The PDK used here is IHP SG13G2 with a modified .lib file: the timing, capacitance and power values were changed, while the .lef, .gds and wire RC files are unchanged. All results below are for the modified .lib, and differ from what the original PDK gives.

$ cat config.mk
export PLATFORM = ihp-sg13g2
export DESIGN_NAME = loctag_trig_sched
export DESIGN_NICKNAME = d
export VERILOG_FILES = /design/src/rtl/loctag_pkg.sv /design/src/rtl/loctag_trig_filter.sv /design/src/rtl/loctag_trig_sched.sv
export SDC_FILE = /design/constraint.sdc
export NUM_CORES = 1
export LEC_CHECK = 0
export BUFFER_PORTS_ARGS = -buffer_cell sg13g2_buf_2
export CAP_MARGIN = 20
export CORE_MARGIN = 25
export CORE_UTILIZATION = 45
export DETAILED_ROUTE_END_ITERATION = 8
export LIB_FILES = /design/modified/sg13g2_stdcell_typ_1p20V_25C.lib
export PLACE_DENSITY_LB_ADDON = 0.25
export SLEW_MARGIN = 0
export SYNTH_ARGS = -nofsm -noshare
export SYNTH_HDL_FRONTEND = slang
export SYNTH_HIERARCHICAL = 1
export SYNTH_SLANG_ARGS = --single-unit
$ cat constraint.sdc
create_clock -name clk -period 1.7 [get_ports clk]
set_clock_uncertainty 0.05 [all_clocks]
set_input_delay 0.17 -clock clk [delete_from_list [all_inputs] [get_ports clk]]
set_output_delay 0.17 -clock clk [all_outputs]
set_load 0.01 [all_outputs]
$ cat src/rtl/loctag_pkg.sv
`default_nettype none
// ============================================================================
//  Module      : loctag_pkg
//  Description : Shared types and constants for the LocTag trigger scheduler:
//                scheduler state encoding and the 2-bit operating modes.
//  Revision    : 1.0  initial multi-channel release
// ============================================================================
package loctag_pkg;

    // Scheduler states
    typedef enum logic [1:0] {
        IDLE   = 2'd0,
        DELAY  = 2'd1,
        ACTIVE = 2'd2,
        HOLD   = 2'd3
    } state_t;

    // Operating modes
    localparam logic [1:0] MODE_OFF  = 2'b00;  // no scheduling
    localparam logic [1:0] MODE_GATE = 2'b01;  // steady window
    localparam logic [1:0] MODE_MOD  = 2'b10;  // toggling window
    localparam logic [1:0] MODE_PASS = 2'b11;  // direct trigger reflection

endpackage : loctag_pkg
`default_nettype wire

$ cat src/rtl/loctag_trig_filter.sv
`default_nettype none
// ============================================================================
//  Module      : loctag_trig_filter
//  Description : One trigger channel: 2-FF synchroniser followed by a
//                run-length filter. The output level flips only after
//                FILT_LEN consecutive synchronised samples of the opposite
//                level.
//  Ports       : clk       - system clock
//                reset     - asynchronous active-low reset
//                trig_raw  - raw asynchronous trigger input
//                level     - filtered trigger level
//  Revision    : 1.0  initial multi-channel release
// ============================================================================
module loctag_trig_filter
    import loctag_pkg::*;
#(
    parameter int FILT_LEN = 4
) (
    input  logic clk,
    input  logic reset,
    input  logic trig_raw,
    output logic level
);

    localparam logic [3:0] RUN_LAST = 4'(FILT_LEN - 1);

    logic       sync_1;
    logic       sync_2;
    logic [3:0] run_cnt;

    always_ff @(posedge clk or negedge reset) begin
        if (!reset) begin
            sync_1  <= 1'b0;
            sync_2  <= 1'b0;
            level   <= 1'b0;
            run_cnt <= '0;
        end else begin
            sync_1 <= trig_raw;
            sync_2 <= sync_1;
            // run_cnt counts opposite-level samples already seen; the
            // FILT_LEN-th one flips the level.
            if (sync_2 == level) begin
                run_cnt <= '0;
            end else if (run_cnt == RUN_LAST) begin
                level   <= sync_2;
                run_cnt <= '0;
            end else begin
                run_cnt <= run_cnt + 4'd1;
            end
        end
    end

endmodule : loctag_trig_filter
`default_nettype wire

$ cat src/rtl/loctag_trig_sched.sv
`default_nettype none
// ============================================================================
//  Module      : loctag_trig_sched
//  Description : Multi-channel trigger conditioner and reflector-control
//                scheduler. Filters NUM_CH raw triggers, arbitrates their
//                rising edges (lowest index wins) and drives the reflector
//                switch for a delayed, mode-shaped window.
//  Ports       : clk           - 50 MHz system clock
//                reset         - asynchronous active-low reset
//                trig_in       - raw triggers, asynchronous
//                ch_en         - per-channel request enable
//                mode          - 00 off, 01 gate, 10 modulate, 11 pass
//                smoothed_trig - filtered trigger levels
//                ctrl_out      - reflector switch drive
//                fire          - one-cycle strobe at window start
//                fire_ch       - channel being served
//                busy          - scheduler not idle
//                missed_cnt    - saturating count of dropped requests
//  Revision    : 1.0  initial multi-channel release
// ============================================================================
module loctag_trig_sched
    import loctag_pkg::*;
#(
    parameter int NUM_CH                 = 4,
    parameter int CLK_MHZ                = 50,
    parameter int FILT_LEN               = 4,
    parameter int TRIG_DELAY_IN_US       = 2,
    parameter int TRIG_DELAY_IN_20NS_NEG = 35,
    parameter int PULSE_LEN_IN_US        = 1,
    parameter int HOLDOFF_IN_US          = 1
) (
    input  logic              clk,
    input  logic              reset,
    input  logic [NUM_CH-1:0] trig_in,
    input  logic [NUM_CH-1:0] ch_en,
    input  logic [1:0]        mode,
    output logic [NUM_CH-1:0] smoothed_trig,
    output logic              ctrl_out,
    output logic              fire,
    output logic [2:0]        fire_ch,
    output logic              busy,
    output logic [7:0]        missed_cnt
);

    localparam int DELAY_CYC = TRIG_DELAY_IN_US * CLK_MHZ - TRIG_DELAY_IN_20NS_NEG;
    localparam int PULSE_CYC = PULSE_LEN_IN_US * CLK_MHZ;
    localparam int HOLD_CYC  = HOLDOFF_IN_US * CLK_MHZ;
    localparam int MAX_DP    = (DELAY_CYC > PULSE_CYC) ? DELAY_CYC : PULSE_CYC;
    localparam int MAX_CYC   = (MAX_DP > HOLD_CYC) ? MAX_DP : HOLD_CYC;
    localparam int CNT_W     = $clog2(MAX_CYC + 1);

    localparam logic [CNT_W-1:0] DELAY_LAST = CNT_W'(DELAY_CYC - 1);
    localparam logic [CNT_W-1:0] PULSE_LAST = CNT_W'(PULSE_CYC - 1);
    localparam logic [CNT_W-1:0] HOLD_LAST  = CNT_W'(HOLD_CYC - 1);

    generate
        if (DELAY_CYC < 1) begin : g_bad_delay
            $error("loctag_trig_sched: derived delay must be at least one cycle");
        end
        if (NUM_CH < 1 || NUM_CH > 8) begin : g_bad_num_ch
            $error("loctag_trig_sched: NUM_CH must be 1..8");
        end
        if (FILT_LEN < 2 || FILT_LEN > 15) begin : g_bad_filt
            $error("loctag_trig_sched: FILT_LEN must be 2..15");
        end
    endgenerate

    // Per-channel conditioning
    genvar gi;
    generate
        for (gi = 0; gi < NUM_CH; gi++) begin : g_ch
            loctag_trig_filter #(
                .FILT_LEN (FILT_LEN)
            ) u_filter (
                .clk      (clk),
                .reset    (reset),
                .trig_raw (trig_in[gi]),
                .level    (smoothed_trig[gi])
            );
        end
    endgenerate

    state_t             state;
    logic [CNT_W-1:0]   cnt;
    logic [1:0]         run_mode;
    logic [NUM_CH-1:0]  smooth_prev;
    logic [NUM_CH-1:0]  req;
    logic [2:0]         win_idx;
    logic               multi_req;
    logic               accept;
    logic               count_miss;

    assign req       = smoothed_trig & ~smooth_prev & ch_en;
    assign multi_req = (req & (req - NUM_CH'(1))) != '0;
    assign accept    = (state == IDLE) && (|req) &&
                       ((mode == MODE_GATE) || (mode == MODE_MOD));
    // Any request while busy is dropped; in IDLE only the arbitration losers
    // of an accepted request are dropped. At most one count per cycle.
    assign count_miss = (state != IDLE) ? (|req) : (accept && multi_req);
    assign busy       = (state != IDLE);

    // Lowest requesting index wins
    always_comb begin
        win_idx = '0;
        for (int i = NUM_CH - 1; i >= 0; i--) begin
            if (req[i]) begin
                win_idx = 3'(i);
            end
        end
    end

    always_ff @(posedge clk or negedge reset) begin
        if (!reset) begin
            state       <= IDLE;
            cnt         <= '0;
            run_mode    <= MODE_OFF;
            smooth_prev <= '0;
            ctrl_out    <= 1'b0;
            fire        <= 1'b0;
            fire_ch     <= '0;
            missed_cnt  <= '0;
        end else begin
            smooth_prev <= smoothed_trig;
            fire        <= 1'b0;

            if (count_miss && (missed_cnt != 8'hFF)) begin
                missed_cnt <= missed_cnt + 8'd1;
            end

            // The live mode input can only abort; the shape of a running
            // window follows the mode latched at acceptance.
            if ((state != IDLE) && (mode == MODE_OFF)) begin
                state    <= IDLE;
                cnt      <= '0;
                ctrl_out <= 1'b0;
            end else begin
                case (state)
                    IDLE: begin
                        cnt      <= '0;
                        ctrl_out <= (mode == MODE_PASS) ? (|(smoothed_trig & ch_en)) : 1'b0;
                        if (accept) begin
                            state    <= DELAY;
                            fire_ch  <= win_idx;
                            run_mode <= mode;
                        end
                    end
                    DELAY: begin
                        if (cnt == DELAY_LAST) begin
                            state    <= ACTIVE;
                            cnt      <= '0;
                            fire     <= 1'b1;
                            ctrl_out <= 1'b1;
                        end else begin
                            cnt <= cnt + 1'b1;
                        end
                    end
                    ACTIVE: begin
                        if (cnt == PULSE_LAST) begin
                            state    <= HOLD;
                            cnt      <= '0;
                            ctrl_out <= 1'b0;
                        end else begin
                            cnt      <= cnt + 1'b1;
                            ctrl_out <= (run_mode == MODE_MOD) ? ~ctrl_out : 1'b1;
                        end
                    end
                    HOLD: begin
                        if (cnt == HOLD_LAST) begin
                            state <= IDLE;
                            cnt   <= '0;
                        end else begin
                            cnt <= cnt + 1'b1;
                        end
                    end
                    default: begin
                        state    <= IDLE;
                        cnt      <= '0;
                        ctrl_out <= 1'b0;
                    end
                endcase
            end
        end
    end

endmodule : loctag_trig_sched
`default_nettype wire

$ cat ihp-sg13g2_excerpts/config.mk
# From ihp-sg13g2/config.mk (excerpt)
# The design's config.mk overrides what is set with ?=.
export DONT_USE_CELLS += \
sg13g2_lgcp_1 \
sg13g2_sighold \
sg13g2_slgcp_1 \
sg13g2_dfrbp_2
export IO_PLACER_V ?= Metal2
export IO_PLACER_H ?= Metal3
export CORE_MARGIN ?= 17.5
export PLACE_DENSITY ?= 0.65
export MIN_ROUTING_LAYER    ?= Metal2
export MAX_ROUTING_LAYER    ?= Metal5
$ cat ihp-sg13g2_excerpts/tech.lef
# From ihp-sg13g2/lef/sg13g2_tech.lef (excerpt)
LAYER Metal1
  TYPE ROUTING ;
  DIRECTION HORIZONTAL ;
  PITCH 0.42 ;
  WIDTH 0.16 ;
END Metal1
LAYER Metal2
  TYPE ROUTING ;
  DIRECTION VERTICAL ;
  PITCH 0.48 ;
  WIDTH 0.20 ;
END Metal2
LAYER Metal3
  TYPE ROUTING ;
  DIRECTION HORIZONTAL ;
  PITCH 0.42 ;
  WIDTH 0.20 ;
END Metal3
LAYER Metal4
  TYPE ROUTING ;
  DIRECTION VERTICAL ;
  PITCH 0.48 ;
  WIDTH 0.20 ;
END Metal4
LAYER Metal5
  TYPE ROUTING ;
  DIRECTION HORIZONTAL ;
  PITCH 0.42 ;
  WIDTH 0.20 ;
END Metal5
# From ihp-sg13g2/lef/sg13g2_stdcell.lef (excerpt)
SITE CoreSite
  CLASS CORE ;
  SIZE 0.48 BY 3.78 ;
END CoreSite
$ cat ihp-sg13g2_excerpts/setRC.tcl
# From ihp-sg13g2/setRC.tcl (excerpt)
# kohm/um and pF/um, for estimates until the routed wires are extracted.
set_layer_rc -layer Metal2 -resistance 2.53519E-03 -capacitance 1.69121E-04
set_layer_rc -layer Metal3 -resistance 1.54329E-03 -capacitance 1.82832E-04
set_layer_rc -layer Metal4 -resistance 6.31424E-04 -capacitance 1.66454E-04
set_layer_rc -layer Metal5 -resistance 6.84051E-04 -capacitance 8.57431E-05
set_wire_rc -signal -resistance 2.07259E-03 -capacitance 1.73072E-04
set_wire_rc -clock -resistance 2.48603E-03 -capacitance 1.44812E-04
$ cat ihp-sg13g2_excerpts/modified/cells.lib
/* Modified .lib (not the original IHP SG13G2 values) */
/* Excerpt of the modified library that the flow read. Cells: for some kinds of gate, the type with
   the most instances after synthesis of the first run. Some cells of the worst setup path after
   synthesis of the first run are included. Some of that path's arcs have their delay table, with
   only the index points near the path's slews and loads. Of an arc's conditions, only those that
   set its delay on the path are kept. The other tables are samples, cut to their first index
   points. Everything else is left out. */
/* /design/modified/sg13g2_stdcell_typ_1p20V_25C.lib (modified) */
library (sg13g2_stdcell_typ_1p20V_25C) {
  delay_model : table_lookup;
  capacitive_load_unit (1,pf);
  leakage_power_unit : "1pW";
  time_unit : "1ns";
  voltage_unit : "1V";
  input_threshold_pct_fall : 50;
  input_threshold_pct_rise : 50;
  nom_voltage : 1.2;
  output_threshold_pct_fall : 50;
  output_threshold_pct_rise : 50;
  slew_lower_threshold_pct_fall : 20;
  slew_lower_threshold_pct_rise : 20;
  slew_upper_threshold_pct_fall : 80;
  slew_upper_threshold_pct_rise : 80;
  power_lut_template (POWER_7x7ds1) {
    variable_1 : input_transition_time;
    variable_2 : total_output_net_capacitance;
  }
  lu_table_template (TIMING_DELAY_7x7ds1) {
    variable_1 : input_net_transition;
    variable_2 : total_output_net_capacitance;
  }
  power_lut_template (passive_POWER_7x1ds1) {
    variable_1 : input_transition_time;
  }
  cell (sg13g2_a21oi_1) {
    area : 9.072;
    cell_leakage_power : 66.3967;
    pin (Y) {
      direction : "output";
      function : "!((A1*A2)+B1)";
    }
    pin (A1) {
      direction : "input";
      capacitance : 0.00232072;
    }
    pin (A2) {
      direction : "input";
      capacitance : 0.00234811;
    }
    pin (B1) {
      direction : "input";
      capacitance : 0.00221628;
    }
  }
  cell (sg13g2_a221oi_1) {
    area : 14.5152;
    pin (Y) {
      direction : "output";
      function : "!((A1*A2)+(B1*B2)+C1)";
      timing () {
        related_pin : "A2";
        timing_sense : negative_unate;
        timing_type : combinational;
        when : "(A1 * B1 * !B2 * !C1)";
        cell_rise (TIMING_DELAY_7x7ds1) {
          index_1 ("0.0966, 0.174");
          index_2 ("0.001, 0.0234");
          values ( \
            "0.211421, 0.49672", \
            "0.240619, 0.529975" \
          );
        }
      }
    }
    pin (A1) {
      direction : "input";
      capacitance : 0.00228424;
    }
    pin (A2) {
      direction : "input";
      capacitance : 0.0023119;
    }
    pin (B1) {
      direction : "input";
      capacitance : 0.00225189;
    }
    pin (B2) {
      direction : "input";
      capacitance : 0.00232585;
    }
    pin (C1) {
      direction : "input";
      capacitance : 0.00219904;
    }
  }
  cell (sg13g2_and2_1) {
    area : 9.072;
    cell_leakage_power : 77.0616;
    pin (X) {
      direction : "output";
      function : "(A*B)";
      timing () {
        related_pin : "A";
        timing_sense : positive_unate;
        timing_type : combinational;
        cell_rise (TIMING_DELAY_7x7ds1) {
          index_1 ("0.0186, 0.0966");
          index_2 ("0.001, 0.0234, 0.039");
          values ( \
            "0.0609937, 0.124275, 0.164482", \
            "0.0906082, 0.154785, 0.194922" \
          );
        }
      }
    }
    pin (A) {
      direction : "input";
      capacitance : 0.00193235;
    }
    pin (B) {
      direction : "input";
      capacitance : 0.00192745;
    }
  }
  cell (sg13g2_buf_1) {
    area : 7.2576;
    cell_leakage_power : 43.0236;
    pin (X) {
      direction : "output";
      function : "A";
    }
    pin (A) {
      direction : "input";
      capacitance : 0.00165227;
    }
  }
  cell (sg13g2_buf_8) {
    area : 23.5872;
    pin (X) {
      direction : "output";
      function : "A";
      timing () {
        related_pin : "A";
        timing_sense : positive_unate;
        timing_type : combinational;
        cell_fall (TIMING_DELAY_7x7ds1) {
          index_1 ("0.0186, 0.0966, 0.174");
          index_2 ("0.001, 0.1872, 0.312");
          values ( \
            "0.0712361, 0.1453, 0.185661", \
            "0.113224, 0.188655, 0.229084", \
            "0.141179, 0.219055, 0.259501" \
          );
        }
      }
    }
    pin (A) {
      direction : "input";
      capacitance : 0.00625302;
    }
  }
  cell (sg13g2_dfrbpq_1) {
    area : 48.9888;
    cell_leakage_power : 326.73;
    pin (Q) {
      direction : "output";
      function : "IQ";
      timing () {
        related_pin : "CLK";
        timing_sense : non_unate;
        timing_type : rising_edge;
        cell_fall (TIMING_DELAY_7x7ds1) {
          index_1 ("0.0186, 0.0966");
          index_2 ("0.001, 0.0234, 0.039");
          values ( \
            "0.141942, 0.192389, 0.224233", \
            "0.176542, 0.227105, 0.259075" \
          );
        }
      }
    }
    pin (CLK) {
      direction : "input";
      capacitance : 0.00202187;
      internal_power () {
        rise_power (passive_POWER_7x1ds1) {
          index_1 ("0.0186, 0.0966, 0.174");
          values ( \
            "0.0117096, 0.0113001, 0.0113281" \
          );
        }
      }
    }
    pin (D) {
      direction : "input";
      capacitance : 0.00103632;
    }
    pin (RESET_B) {
      direction : "input";
      capacitance : 0.00371326;
    }
    ff (IQ,IQN) {
      clear : "RESET_B'";
      clocked_on : "CLK";
      next_state : "D";
    }
  }
  cell (sg13g2_inv_1) {
    area : 5.4432;
    cell_leakage_power : 25.8313;
    pin (Y) {
      direction : "output";
      function : "!(A)";
    }
    pin (A) {
      direction : "input";
      capacitance : 0.00209324;
    }
  }
  cell (sg13g2_inv_4) {
    area : 10.8864;
    pin (Y) {
      direction : "output";
      function : "!(A)";
      timing () {
        related_pin : "A";
        timing_sense : negative_unate;
        timing_type : combinational;
        cell_fall (TIMING_DELAY_7x7ds1) {
          index_1 ("0.0186, 0.0966, 0.174");
          index_2 ("0.001, 0.0936");
          values ( \
            "0.0169152, 0.0749989", \
            "0.0332595, 0.122384", \
            "0.0415313, 0.157692" \
          );
        }
      }
    }
    pin (A) {
      direction : "input";
      capacitance : 0.0081914;
    }
  }
  cell (sg13g2_mux2_1) {
    area : 18.144;
    cell_leakage_power : 120.706;
    pin (X) {
      direction : "output";
      function : "(!S*A0)+(S*A1)";
      timing () {
        related_pin : "A0";
        timing_sense : positive_unate;
        timing_type : combinational;
        cell_rise (TIMING_DELAY_7x7ds1) {
          index_1 ("0.0186, 0.0966, 0.174");
          index_2 ("0.001, 0.0234");
          values ( \
            "0.0754296, 0.142855", \
            "0.109336, 0.177079", \
            "0.13241, 0.201005" \
          );
        }
      }
    }
    pin (A0) {
      direction : "input";
      capacitance : 0.00272494;
    }
    pin (A1) {
      direction : "input";
      capacitance : 0.00282692;
    }
    pin (S) {
      direction : "input";
      capacitance : 0.0049493;
    }
  }
  cell (sg13g2_nand2_1) {
    area : 7.2576;
    cell_leakage_power : 54.4346;
    pin (Y) {
      direction : "output";
      function : "!(A*B)";
      timing () {
        related_pin : "A";
        timing_sense : negative_unate;
        timing_type : combinational;
        cell_rise (TIMING_DELAY_7x7ds1) {
          index_1 ("0.0186, 0.0966, 0.174");
          index_2 ("0.001, 0.0234");
          values ( \
            "0.0249898, 0.0955463", \
            "0.0480762, 0.142464", \
            "0.0595972, 0.179639" \
          );
        }
      }
      internal_power () {
        related_pin : "B";
        rise_power (POWER_7x7ds1) {
          index_1 ("0.0186, 0.0966");
          index_2 ("0.001, 0.0234, 0.039");
          values ( \
            "0.00260868, 0.00280599, 0.00277299", \
            "0.00240467, 0.00262394, 0.00263089" \
          );
        }
      }
    }
    pin (A) {
      direction : "input";
      capacitance : 0.00207787;
    }
    pin (B) {
      direction : "input";
      capacitance : 0.00214425;
    }
  }
  cell (sg13g2_nor2_1) {
    area : 7.2576;
    cell_leakage_power : 49.7541;
    pin (Y) {
      direction : "output";
      function : "!(A+B)";
    }
    pin (A) {
      direction : "input";
      capacitance : 0.00291905;
    }
    pin (B) {
      direction : "input";
      capacitance : 0.0028023;
    }
  }
  cell (sg13g2_nor2_2) {
    area : 10.8864;
    pin (Y) {
      direction : "output";
      function : "!(A+B)";
      timing () {
        related_pin : "A";
        timing_sense : negative_unate;
        timing_type : combinational;
        cell_rise (TIMING_DELAY_7x7ds1) {
          index_1 ("0.0186, 0.0966, 0.174");
          index_2 ("0.001, 0.0234, 0.039, 0.0648");
          values ( \
            "0.0520009, 0.140188, 0.200059, 0.298638", \
            "0.0828011, 0.180705, 0.241627, 0.340765", \
            "0.0984593, 0.212164, 0.276639, 0.37775" \
          );
        }
      }
    }
    pin (A) {
      direction : "input";
      capacitance : 0.00557119;
    }
    pin (B) {
      direction : "input";
      capacitance : 0.00538015;
    }
  }
  cell (sg13g2_o21ai_1) {
    area : 9.072;
    cell_leakage_power : 64.5864;
    pin (Y) {
      direction : "output";
      function : "!((A1+A2)*B1)";
      timing () {
        related_pin : "B1";
        timing_sense : negative_unate;
        timing_type : combinational;
        when : "(!A1 * A2)";
        cell_fall (TIMING_DELAY_7x7ds1) {
          index_1 ("0.0186, 0.0966, 0.174");
          index_2 ("0.001, 0.0234, 0.039");
          values ( \
            "0.0317538, 0.130438, 0.197272", \
            "0.0533714, 0.171501, 0.239341", \
            "0.0648508, 0.206604, 0.279047" \
          );
        }
      }
    }
    pin (A1) {
      direction : "input";
      capacitance : 0.00242752;
    }
    pin (A2) {
      direction : "input";
      capacitance : 0.00240523;
    }
    pin (B1) {
      direction : "input";
      capacitance : 0.00231093;
    }
  }
  cell (sg13g2_tielo) {
    area : 7.2576;
    cell_leakage_power : 46.8569;
    pin (L_LO) {
      direction : "output";
      function : "0";
    }
  }
  cell (sg13g2_xnor2_1) {
    area : 14.5152;
    cell_leakage_power : 116.86;
    pin (Y) {
      direction : "output";
      function : "!(A^B)";
      internal_power () {
        related_pin : "B";
        rise_power (POWER_7x7ds1) {
          index_1 ("0.0186, 0.0966");
          index_2 ("0.001, 0.0234");
          values ( \
            "0.0128865, 0.012833", \
            "0.0123403, 0.0125957" \
          );
        }
      }
    }
    pin (A) {
      direction : "input";
      capacitance : 0.00460987;
    }
    pin (B) {
      direction : "input";
      capacitance : 0.00417241;
    }
  }
  cell (sg13g2_xor2_1) {
    area : 14.5152;
    pin (X) {
      direction : "output";
      function : "(A^B)";
      timing () {
        related_pin : "B";
        timing_sense : positive_unate;
        timing_type : combinational;
        when : "!A";
        cell_rise (TIMING_DELAY_7x7ds1) {
          index_1 ("0.0966, 0.174, 0.3294");
          index_2 ("0.001, 0.0234");
          values ( \
            "0.15077, 0.336307", \
            "0.181005, 0.36665", \
            "0.225644, 0.411745" \
          );
        }
      }
    }
    pin (A) {
      direction : "input";
      capacitance : 0.00471112;
    }
    pin (B) {
      direction : "input";
      capacitance : 0.0042112;
    }
  }
}
(results with the modified .lib)
* Cells and area after synthesis of the first run, for the excerpt's cell types
** Instances and area
- dfrbpq_1 :: number 55, area 2694.4 sq um
- nand2_1 :: number 22, area 159.7 sq um
- nor2_1 :: number 22, area 159.7 sq um
- xnor2_1 :: number 13, area 188.7 sq um
- xor2_1 :: number 11, area 159.7 sq um
- a21oi_1 :: number 11, area 99.8 sq um
- o21ai_1 :: number 11, area 99.8 sq um
- inv_1 :: number 10, area 54.4 sq um
- mux2_1 :: number 7, area 127.0 sq um
- and2_1 :: number 7, area 63.5 sq um
- a221oi_1 :: number 6, area 87.1 sq um
- buf_1 :: number 5, area 36.3 sq um
- nor2_2 :: number 2, area 21.8 sq um
- buf_8 :: number 1, area 23.6 sq um
- inv_4 :: number 1, area 10.9 sq um
- tielo :: number 1, area 7.3 sq um
- types not in the excerpt (13) :: number 55, area 624.0 sq um
- total :: number 240, area 4617.5 sq um

* Slew, load and delay along the worst setup path after synthesis of the first run
OpenSTA, ideal clock, no wires.
** Start of the path
- Kind :: register to register
- Clock arrival at the launching flip-flop :: 0.0000 ns
** Arc by arc
- dfrbpq_1 :: pins CLK to Q, transitions rise to fall, input slew 0.0000 ns, fanout 1, load 0.0062 pF, cell delay 0.1453 ns
- buf_8 :: pins A to X, transitions fall to fall, input slew 0.0269 ns, fanout 8, load 0.0238 pF, cell delay 0.0848 ns
- nor2_2 :: pins A to Y, transitions fall to rise, input slew 0.0280 ns, fanout 8, load 0.0249 pF, cell delay 0.1510 ns
- inv_4 :: pins A to Y, transitions rise to fall, input slew 0.1590 ns, fanout 7, load 0.0266 pF, cell delay 0.0706 ns
- nor2_2 :: pins A to Y, transitions fall to rise, input slew 0.0511 ns, fanout 8, load 0.0182 pF, cell delay 0.1358 ns
- o21ai_1 :: pins B1 to Y, transitions rise to fall, input slew 0.1302 ns, fanout 5, load 0.0114 pF, cell delay 0.1178 ns
- a221oi_1 :: pins A2 to Y, transitions fall to rise, input slew 0.0972 ns, fanout 1, load 0.0043 pF, cell delay 0.2534 ns
- xor2_1 :: pins B to X, transitions rise to rise, input slew 0.1765 ns, fanout 1, load 0.0010 pF, cell delay 0.1820 ns
** End of the path
- Data arrival time :: 1.1406 ns
- Required time :: 1.5304 ns
- Path slack :: 0.3898 ns

(results with the modified .lib)
==> metrics.txt, run 1 <==
worst slew pin tran=0.336 ns; clk slew on worst S/H paths=about 0.050 ns; Metal3 WL=roughly 3.3 mm; wire length per cell=about 23 um; H-tree depth=3; critical path's most frequent cell=nor2_2; CTS tree=built; GRT Util Overall=between 4 and 5%; CTS Root Cell=buf_4; initial antenna violation count=0; Metal4 wire length=49 um; DRT Wirelength=6.74 mm; CP Max Fanout=8; Metal4 usage=0%; RD Place Congestion=0.485; share of layout cells above drive strength 1=about 15%; largest net degree at the start of global routing=9; Final Net Count=300; Yosys cell types=29; number of buffers created by CTS=9; YS warnings=7; cts repair resizes=0; outcome=complete, no violations; # DRC=0; die height=151 um; first-pass GRT wire length=11.4 mm; Worst slew margin=about 87%; initial core utilization=46.6%; worst path required time=1.77 ns; busiest layer in global routing=Metal2; HP Class=input pin to async pin; setup ws final=0.180 ns; Peak supply drop=a little under 7000 uV; vias in the first global route=1918; crit-path cells=nor2_2, inv_4, nor2_2, o21ai_1, a221oi_1, xor2_1; detailed placement HPWL=5.23 mm; Clock Latency Late Sink=0.25 ns; Buffers on Ports=28; DRT Pass-1 Iters=4; Hold Vio Cnt, Final=0; WP data arrival=1.59 ns; cell taking the most area after synthesis=dfrbpq_1; row count=26; Leak=250 nW; syn_nets=252; overflow left after global routing=0; Seq/Total Area, Yosys=58.4%; xor/xnor share of the synthesized area=~7.5%; die area=0.0229 mm^2; Clock Sink Count=55; Synth top area share=58.4%; pins over their fanout limit=0; # diodes=0; crit start category=register; Die Width=151 um; RSZ-0062 raised after global routing=false; Yosys reg bits=55; Layout area overhead=10.1%; Well Taps=0; Vias per Instance=6.18; Worst path slowest cell=a221oi_1; Metal2 usage=around a tenth; max-slew violations=0; fmax=around 0.66 GHz; dpl ws=0.225 ns; RR Endpoint=missed_cnt[3]; routed vias=roughly 1800; compound-cell area share of the yosys netlist=8.52%; Synth Cell Area=0.00462 mm^2; Synth Instances=240; core area=~0.0099 mm^2; min Tclk post-route=1.52 ns; Longest Clk Path Bufs=2; DRT Metal2 WL=3.43 mm; Hold Buf Count CTS=4; Metal3 usage=7.17%; depth of the worst register-to-register path=6; CP endpoint kind=register; drt first-iter violations=111; Power Dens Cells=746 mW/mm^2; syn avg cell area=about 19 um^2; reg2reg start=state[0]; Final ANT Viol Nets=0; Max Cap Viol=0; number of I/O pins=30; final non-filler cell area=0.00509 mm^2; simple-gate share of the synthesized area=between 10% and 20%; post-synthesis mux area share=around 2.8%; CP max stage delay=0.33 ns; Final Cycle Share=89.4%; Hold WS=0.0579 ns; Crit Path Category=register to register; R2R setup slack=between 0.15 and 0.2 ns; largest family of logic cells by synthesized area=simple AND/OR/NAND/NOR gates; Post-CTS Setup Inserts=0; largest cells by area after synthesis=dfrbpq_1 (58%), xnor2_1 (4.1%), nand2_1 (3.5%); accumulated negative setup slack=0 ns; post-place instance area=0.00488 mm^2; Overall Power=between 3 and 4 mW; final setup violation count=0
## registers in the layout, summed over array words and instances (netlist names)
signal / count
g_ch.u_filter/level: 4
g_ch.u_filter/sync_1: 4
run_mode: 2
smooth_prev: 4
cnt: 7
ctrl_out: 1
g_ch.u_filter/run_cnt: 16
fire_ch: 2
fire: 1
missed_cnt: 8
g_ch.u_filter/sync_2: 4
state: 2
## layout make-up
| type | count | area, um^2 |
|---|---|---|
| Clock buffer | 9 | 131 |
| Clock inverter | 1 | 5.44 |
| Fill cell | 552 | 4820 |
| Inverter | 11 | 65.3 |
| Multi-Input combinational cell | 166 | 1780 |
| Sequential cell | 55 | 2690 |
| Tie cell | 1 | 7.26 |
| Timing Repair Buffer | 44 | 406 |
## power breakdown
group | internal (mW) | switching [mW]
logic | 0.500 | 0.321
registers | 2.29 | 0.165
clock network | 0.300 | 0.214
total | 3.09 | 0.699
## synth_stat cells (all sizes together)
master and instances:
dfrbpq 55, nor2 24, nand2 22, xnor2 13, nand3 12, a21oi 11, inv 11, o21ai 11
xor2 11, nand4 8, and2 7, buf 7, mux2 7, nand3b 7, nor3 7, a221oi 6
a21o 5, a22oi 4, and4 3, nand2b 3, and3 2, nor2b 2, nor4 1, tielo 1
## worst max-delay path, delay by kind of cell (launching register included)
kind	cells	cell delay [ns]
and+or+nand+nor	2	0.35
AOI/OAI and AO/OA	2	0.47
DFF	1	0.23
buffers and inverters	1	0.09
xor gates and xnor gates	1	0.21
## how the worst max path moves through the flow
stage | slack [ns] | depth (start not counted) | to | from
after floorplan | 0.39 | 7 | missed_cnt[0] | state[0]
after global placement | 0.31 | 6 | missed_cnt[4] | state[0]
after detailed placement | 0.22 | 6 | missed_cnt[3] | state[0]
after CTS | 0.19 | 6 | missed_cnt[3] | state[0]
after global routing | 0.08 | 6 | missed_cnt[3] | state[0]
final | 0.18 | 6 | missed_cnt[3] | state[0]
## placed cells by master (no fill, tap or decap), drive strengths merged, types with 4 or more instances in the layout
cell type,count
nand4,8
a221oi,6
mux2,7
nor3,7
xor2,11
a21o,5
nand2,22
o21ai,11
dlygate4sd3,4
dfrbpq,55
a21oi,11
nand3b,7
and2,7
xnor2,13
inv,12
buf,49
a22oi,4
nor2,24
nand3,12
## per-layer routing
layer	vias to the layer above	share of wire, %
Metal1	970	-
Metal2	791	51
Metal3	12	48
Metal4	0	0.73
Metal5	-	0
## metrics by stage
| stage | instances | util, % |
|---|---|---|
| 3_3_place_gp | 273 | 49.3 |
| 2_1_floorplan | 240 | - |
| 6_report | 287 | 51.3 |
| 3_5_place_dp | 273 | 49.3 |
| 4_1_cts | 287 | 51.3 |
| 5_1_grt | 287 | 51.3 |
## cell families (layout without fill, tap and decap cells)
logic type	after synthesis	count (layout)
XOR/XNOR	24	24
AND/OR/NAND/NOR	98	98
buffers and inverters	18	65
flip-flops	55	55
other	1	1
multiplexers	7	7
AO/OA/AOI/OAI	37	37
(Power assumes the default switching activity.)
==> run 2: changes to the inputs <==
ABC_AREA = 1   (was default)
(results with the modified .lib)
==> metrics.txt, run 2 <==
core area=0.0105 mm^2 (+6.3%); fillcell total=603 (+9.2%); Hold WS=0.0302 ns (-0.0277 ns); WP data arrival=1.35 ns (-0.24 ns); crit start category=register; overflow left after global routing=0 (unchanged); max-slew violations=0 (unchanged); row count=27 (+3.8%); Largest register FFs=16 (unchanged); reg2reg start=g_ch[0].u_filter/level; most frequent cells in the layout=nand2_1 (69), inv_1 (58), dfrbpq_1 (55); DRT Wirelength=6.74 mm (about the same); Synth Cell Area=0.00486 mm^2 (+5.2%); number of I/O pins=30 (unchanged); Layout area overhead=11.0%; first-pass GRT wire length=11.6 mm (+2.0%); Max Cap Viol=0 (unchanged); drt first-iter violations=91 (-18%); depth of the worst register-to-register path=10 (+4); Hold Buf Count CTS=4 (unchanged); clk slew on worst S/H paths=0.05 ns (about the same); RR Endpoint=missed_cnt[5]; DRT Pass-1 Iters=4 (unchanged); setup ws final=0.444 ns (+0.264 ns); final non-filler cell area=0.00539 mm^2 (+6.0%); die area=0.0237 mm^2 (+3.5%); # DRC=0 (unchanged); Top Layer Used=Metal4; CP Max Fanout=8 (unchanged); Seq/Total Area, Yosys=55.5% (-2.9 points); wire length per cell=18.0 um (-23%); Vias per Instance=5.22 (-15%); outcome=complete, no violations; Power Dens Cells=744 mW/mm^2 (-0.28%); Leak=266 nW (+6.3%); Post-Place Cells=360 (+32%); share of layout cells above drive strength 1=19.3% (+3.9 points); accumulated negative setup slack=0 ns (unchanged); initial core utilization=46.1% (-0.50 points); Peak supply drop=16200 uV (+140%); Hold Vio Cnt, Final=0 (unchanged); initial antenna violation count=0 (unchanged); most frequent cell after synthesis=nand2_1; Largest regs=g_ch.u_filter/run_cnt: 16 flops, missed_cnt: 8 flops, cnt: 7 flops; Synth top area share=55.5% (-2.9 points); CTS tree=built; Yosys reg bits=55 (unchanged); H-tree depth=3 (unchanged); fmax=0.796 GHz (+21%); Post-CTS Setup Inserts=0 (unchanged); Clock Latency Late Sink=0.25 ns (about the same); # diodes=0 (unchanged); R2R setup slack=0.44 ns (+0.26 ns); Clock Sink Count=55 (unchanged); syn_nets=333 (+32%); Critical Path Source=g_ch[0].u_filter/level; Final ANT Viol Nets=0 (unchanged); Final Net Count=387 (+29%); Overall Power=4.01 mW (+5.7%); Metal3 WL=3.06 mm (-6.4%); dpl ws=0.418 ns (+0.193 ns); worst path required time=1.80 ns (+0.03 ns); GRT Util Overall=4.27% (+0.014 points); commonest non-fill, non-tap cell in the layout=nand2_1; routed vias=1954 (+10%); CTS Root Cell=buf_4; post-place instance area=0.00519 mm^2 (+6.3%); Longest Clk Path Bufs=2 (unchanged); worst slew pin tran=0.187 ns (-0.149 ns); Buffers on Ports=28 (unchanged); Yosys cell types=21 (-28%); final setup violation count=0 (unchanged); detailed placement HPWL=5.25 mm (+0.41%); Well Taps=0 (unchanged); YS warnings=7 (unchanged); Final Cycle Share=73.9% (-16 points); RD Place Congestion=0.490 (+0.91%); min Tclk post-route=1.26 ns (-0.264 ns); RSZ-0062 raised after global routing=false; Metal4 wire length=106 um (+120%); HP Class=input pin to register; post-layout util=51.2% (-0.14 points); Die Width=154 um (+1.7%); CP endpoint kind=register; Synth Instances=321 (+34%); cts repair resizes=0 (unchanged); Synth top cells by count=nand2_1 (69), inv_1 (57), dfrbpq_1 (55); largest cells by area after synthesis=dfrbpq_1 (55%), nand2_1 (10%), inv_1 (6.4%); number of buffers created by CTS=9 (unchanged); largest net degree at the start of global routing=9 (unchanged); DRT Metal2 WL=3.58 mm (+4.4%); cell taking the most area after synthesis=dfrbpq_1; Synth Flop Type=dfrbpq_1; die height=154 um (+1.7%); Largest Register=g_ch.u_filter/run_cnt; Worst slew margin=92.5% (+5.9 points); Non-Filler Instances=374 (+30%); Crit Path Category=register to register; vias in the first global route=2062 (+7.5%); syn avg cell area=15.1 um^2 (-21%); crit path to=missed_cnt[5]; pins over their fanout limit=0 (unchanged)
==> run 2: cell types whose count changed after synthesis, moves of 8 or more <==
cell / delta
a21oi_1: -10
inv_1: +47
inv_2: +8
nand2_1: +47
nand2_2: +17
nand2b_1: +13
nand3_1: +22
xnor2_1: -8
xor2_1: -11
==> run 2: how the worst min path moves through the flow <==
stage                            start                       to  slack [ns]  depth (start not counted)
6_report                       mode[1]              run_mode[0]        0.03                          2
3_5_place_dp   g_ch[0].u_filter/sync_1  g_ch[0].u_filter/sync_2        0.12                          0
4_1_cts                        mode[1]              run_mode[0]        0.01                          2
3_3_place_gp   g_ch[3].u_filter/sync_1  g_ch[3].u_filter/sync_2        0.12                          0
5_1_grt                        mode[1]              run_mode[0]       0.004                          2
2_1_floorplan  g_ch[0].u_filter/sync_1  g_ch[0].u_filter/sync_2        0.12                          0
==> run 2: kinds of logic (layout without fill, tap and decap cells) <==
| family | count (synthesis) | count (layout) | share of synthesized area (%) |
|---|---|---|---|
| AO/OA/AOI/OAI | 18 | 18 | 3.36 |
| XOR/XNOR | 5 | 5 | 1.49 |
| buffers and inverters | 66 | 119 | 7.73 |
| flip-flops | 55 | 55 | 55.5 |
| other | 1 | 1 | 0.149 |
| AND/OR/NAND/NOR | 176 | 176 | 31.8 |
==> run 2: layer usage <==
metal | vias up | global-route usage (%)
Metal1 | 1136 | -
Metal2 | 806 | 10.4
Metal3 | 12 | 7.03
Metal4 | 0 | 0
Metal5 | - | 0
==> run 2: cell type report <==
type | count | area (um^2) | share of cell area, %
Clock buffer | 9 | 131 | 2.42
Tie cell | 1 | 7.26 | 0.135
Inverter | 65 | 368 | 6.83
Sequential cell | 55 | 2690 | 50.0
Clock inverter | 1 | 5.44 | 0.101
Multi-Input combinational cell | 199 | 1780 | 33.0
Timing Repair Buffer | 44 | 406 | 7.54
==> run 2: power by group <==
part | internal, mW | switching (mW) | total, mW
combinational | 0.558 | 0.450 | 1.01
sequential | 2.35 | 0.142 | 2.49
clock | 0.300 | 0.215 | 0.515
==> run 2: worst max-delay path, stage by stage (launching register included) <==
cell	delay [ns]
dfrbpq_1	0.21
nand3b_1	0.18
nand2_1	0.10
inv_1	0.05
nand2_1	0.04
nand3_1	0.10
nand2_2	0.05
buf_1	0.15
nand2_2	0.13
nand2_1	0.05
nand2_1	0.05
==> run 3: changes to the inputs <==
ABC_AREA = 0   (was 1)
clock period = 1.2 ns   (was 1.7 ns; I/O delays follow)
(results with the modified .lib)
==> metrics.txt, run 3 (synthesis results as in run 1) <==
Buffers on Ports=28 (unchanged); Clock Sink Count=55 (unchanged); worst path required time=1.29 ns (-0.51 ns); number of buffers created by CTS=9 (unchanged); core area=0.00991 mm^2 (-5.9%); DRT Pass-1 Iters=4 (unchanged); fmax=0.775 GHz (-2.7%); wire length per cell=22.5 um (+25%); Power Dens Cells=1040 mW/mm^2 (+40%); DRT Wirelength=7.29 mm (+8.1%); post-layout util=54.5% (+3.3 points); Largest regs=g_ch.u_filter/run_cnt: 16 flops, missed_cnt: 8 flops, cnt: 7 flops; Hold WS=0.0368 ns (+0.00655 ns); setup ws final=-0.0901 ns (-0.535 ns); initial core utilization=46.6% (+0.50 points); Crit Path Category=register to register; max-slew violations=0 (unchanged); failing checks=negative setup slack; Max Cap Viol=0 (unchanged); Critical Path Source=smooth_prev[1]; CTS tree=built; R2R setup slack=-0.09 ns (-0.53 ns); pins over their fanout limit=0 (unchanged); Leak=230 nW (-13%); depth of the worst register-to-register path=6 (-4); crit path to=missed_cnt[0]; fillcell total=563 (-6.6%); crit start category=register; RD Place Congestion=0.499 (+1.9%); Worst path slowest cell=a221oi_1; final setup violation count=8 (+8); clk slew on worst S/H paths=0.06 ns (about the same); Largest register FFs=16 (unchanged); CP max stage delay=0.21 ns (about the same); Overall Power=5.62 mW (+40%); Peak supply drop=9320 uV (-42%); die height=151 um (-1.7%); largest net degree at the start of global routing=9 (unchanged); post-place instance area=0.00508 mm^2 (-2.2%); Layout area overhead=16.9%; Non-Filler Instances=324 (-13%); drt first-iter violations=80 (-12%); CP endpoint kind=register; # DRC=0 (unchanged); dpl ws=-0.0937 ns (-0.512 ns); # diodes=0 (unchanged); reg2reg start=smooth_prev[1]; CP Max Fanout=4 (-4); final non-filler cell area=0.00540 mm^2 (+0.10%); accumulated negative setup slack=-0.459 ns (-0.459 ns); share of layout cells above drive strength 1=17.6% (-1.7 points); vias in the first global route=2022 (-1.9%); GRT Util Overall=4.51% (+0.23 points); Clock Latency Late Sink=0.25 ns (about the same); RSZ-0062 raised after global routing=true; die area=0.0229 mm^2 (-3.3%); Hold Vio Cnt, Final=0 (unchanged); worst slew pin tran=0.255 ns (+0.0681 ns); initial antenna violation count=0 (unchanged); Final ANT Viol Nets=0 (unchanged); routed vias=1887 (-3.4%); crit-path cells=nand3b_1, o21ai_1, nand2_2, buf_2, a221oi_1, xor2_1; most frequent cells in the layout=dfrbpq_1 (55), buf_1 (43), buf_2 (34); Vias per Instance=5.82 (+11%); first-pass GRT wire length=12.0 mm (+3.5%); min Tclk post-route=1.29 ns (+0.0346 ns); HP Class=input pin to async pin; overflow left after global routing=0 (unchanged); detailed placement HPWL=5.44 mm (+3.7%); Post-Place Cells=299 (-17%); Die Width=151 um (-1.7%); RR Endpoint=missed_cnt[0]; Well Taps=0 (unchanged); number of I/O pins=30 (unchanged); CTS Root Cell=buf_4; H-tree depth=3 (unchanged); Largest Register=g_ch.u_filter/run_cnt; row count=26 (-3.7%); Longest Clk Path Bufs=2 (unchanged); commonest non-fill, non-tap cell in the layout=dfrbpq_1; WP data arrival=1.38 ns (+0.03 ns); Final Cycle Share=108% (+34 points); Final Net Count=337 (-13%); Worst slew margin=89.8% (-2.7 points); outcome=complete, but fails checks
run 3: per-layer routing:
metal	track usage [%]	routed length, um	vias to the layer above
Metal1	-	-	1039
Metal2	11.0	3900	832
Metal3	7.40	3310	16
Metal4	0	81	0
Metal5	0	0	-
run 3: how the worst min path moves through the flow:
| stage | start | to | slack (ns) |
|---|---|---|---|
| 2_1_floorplan | trig_in[0] | g_ch[0].u_filter/sync_1 | 0.1 |
| 3_3_place_gp | g_ch[0].u_filter/sync_1 | g_ch[0].u_filter/sync_2 | 0.12 |
| 3_5_place_dp | g_ch[2].u_filter/sync_1 | g_ch[2].u_filter/sync_2 | 0.12 |
| 4_1_cts | reset | smooth_prev[3] | 0.03 |
| 5_1_grt | reset | smooth_prev[3] | 0.02 |
| 6_report | reset | smooth_prev[3] | 0.04 |
run 3: final cells by class:
cell class	count	area, um^2	share of cell area [%]
Sequential cell	55	2690	49.9
Timing Repair Buffer	81	686	12.7
Clock buffer	9	131	2.42
Inverter	11	65.3	1.21
Tie cell	1	7.26	0.134
Clock inverter	1	5.44	0.101
Multi-Input combinational cell	166	1810	33.5
run 3: timing repair:
item,in CTS,in global routing
hold buffers,4,0
setup buffers,9,4
endpoints found under the setup margin,8,14
gates resized for setup,3,7
endpoints found under the hold margin,4,0
pin swaps,14,13
run 3: where the power goes:
| group | switching [mW] | internal, mW |
|---|---|---|
| combinational | 0.590 | 0.883 |
| clock | 0.310 | 0.426 |
| sequential | 0.161 | 3.25 |
| total | 1.06 | 4.55 |
run 3: critical path: cells and delay by family (launching register included):
family | cells | cell delay [ns]
buf+inv | 1 | 0.11
compound gates | 2 | 0.37
flops | 1 | 0.16
xor+xnor | 1 | 0.20
simple gates | 2 | 0.30
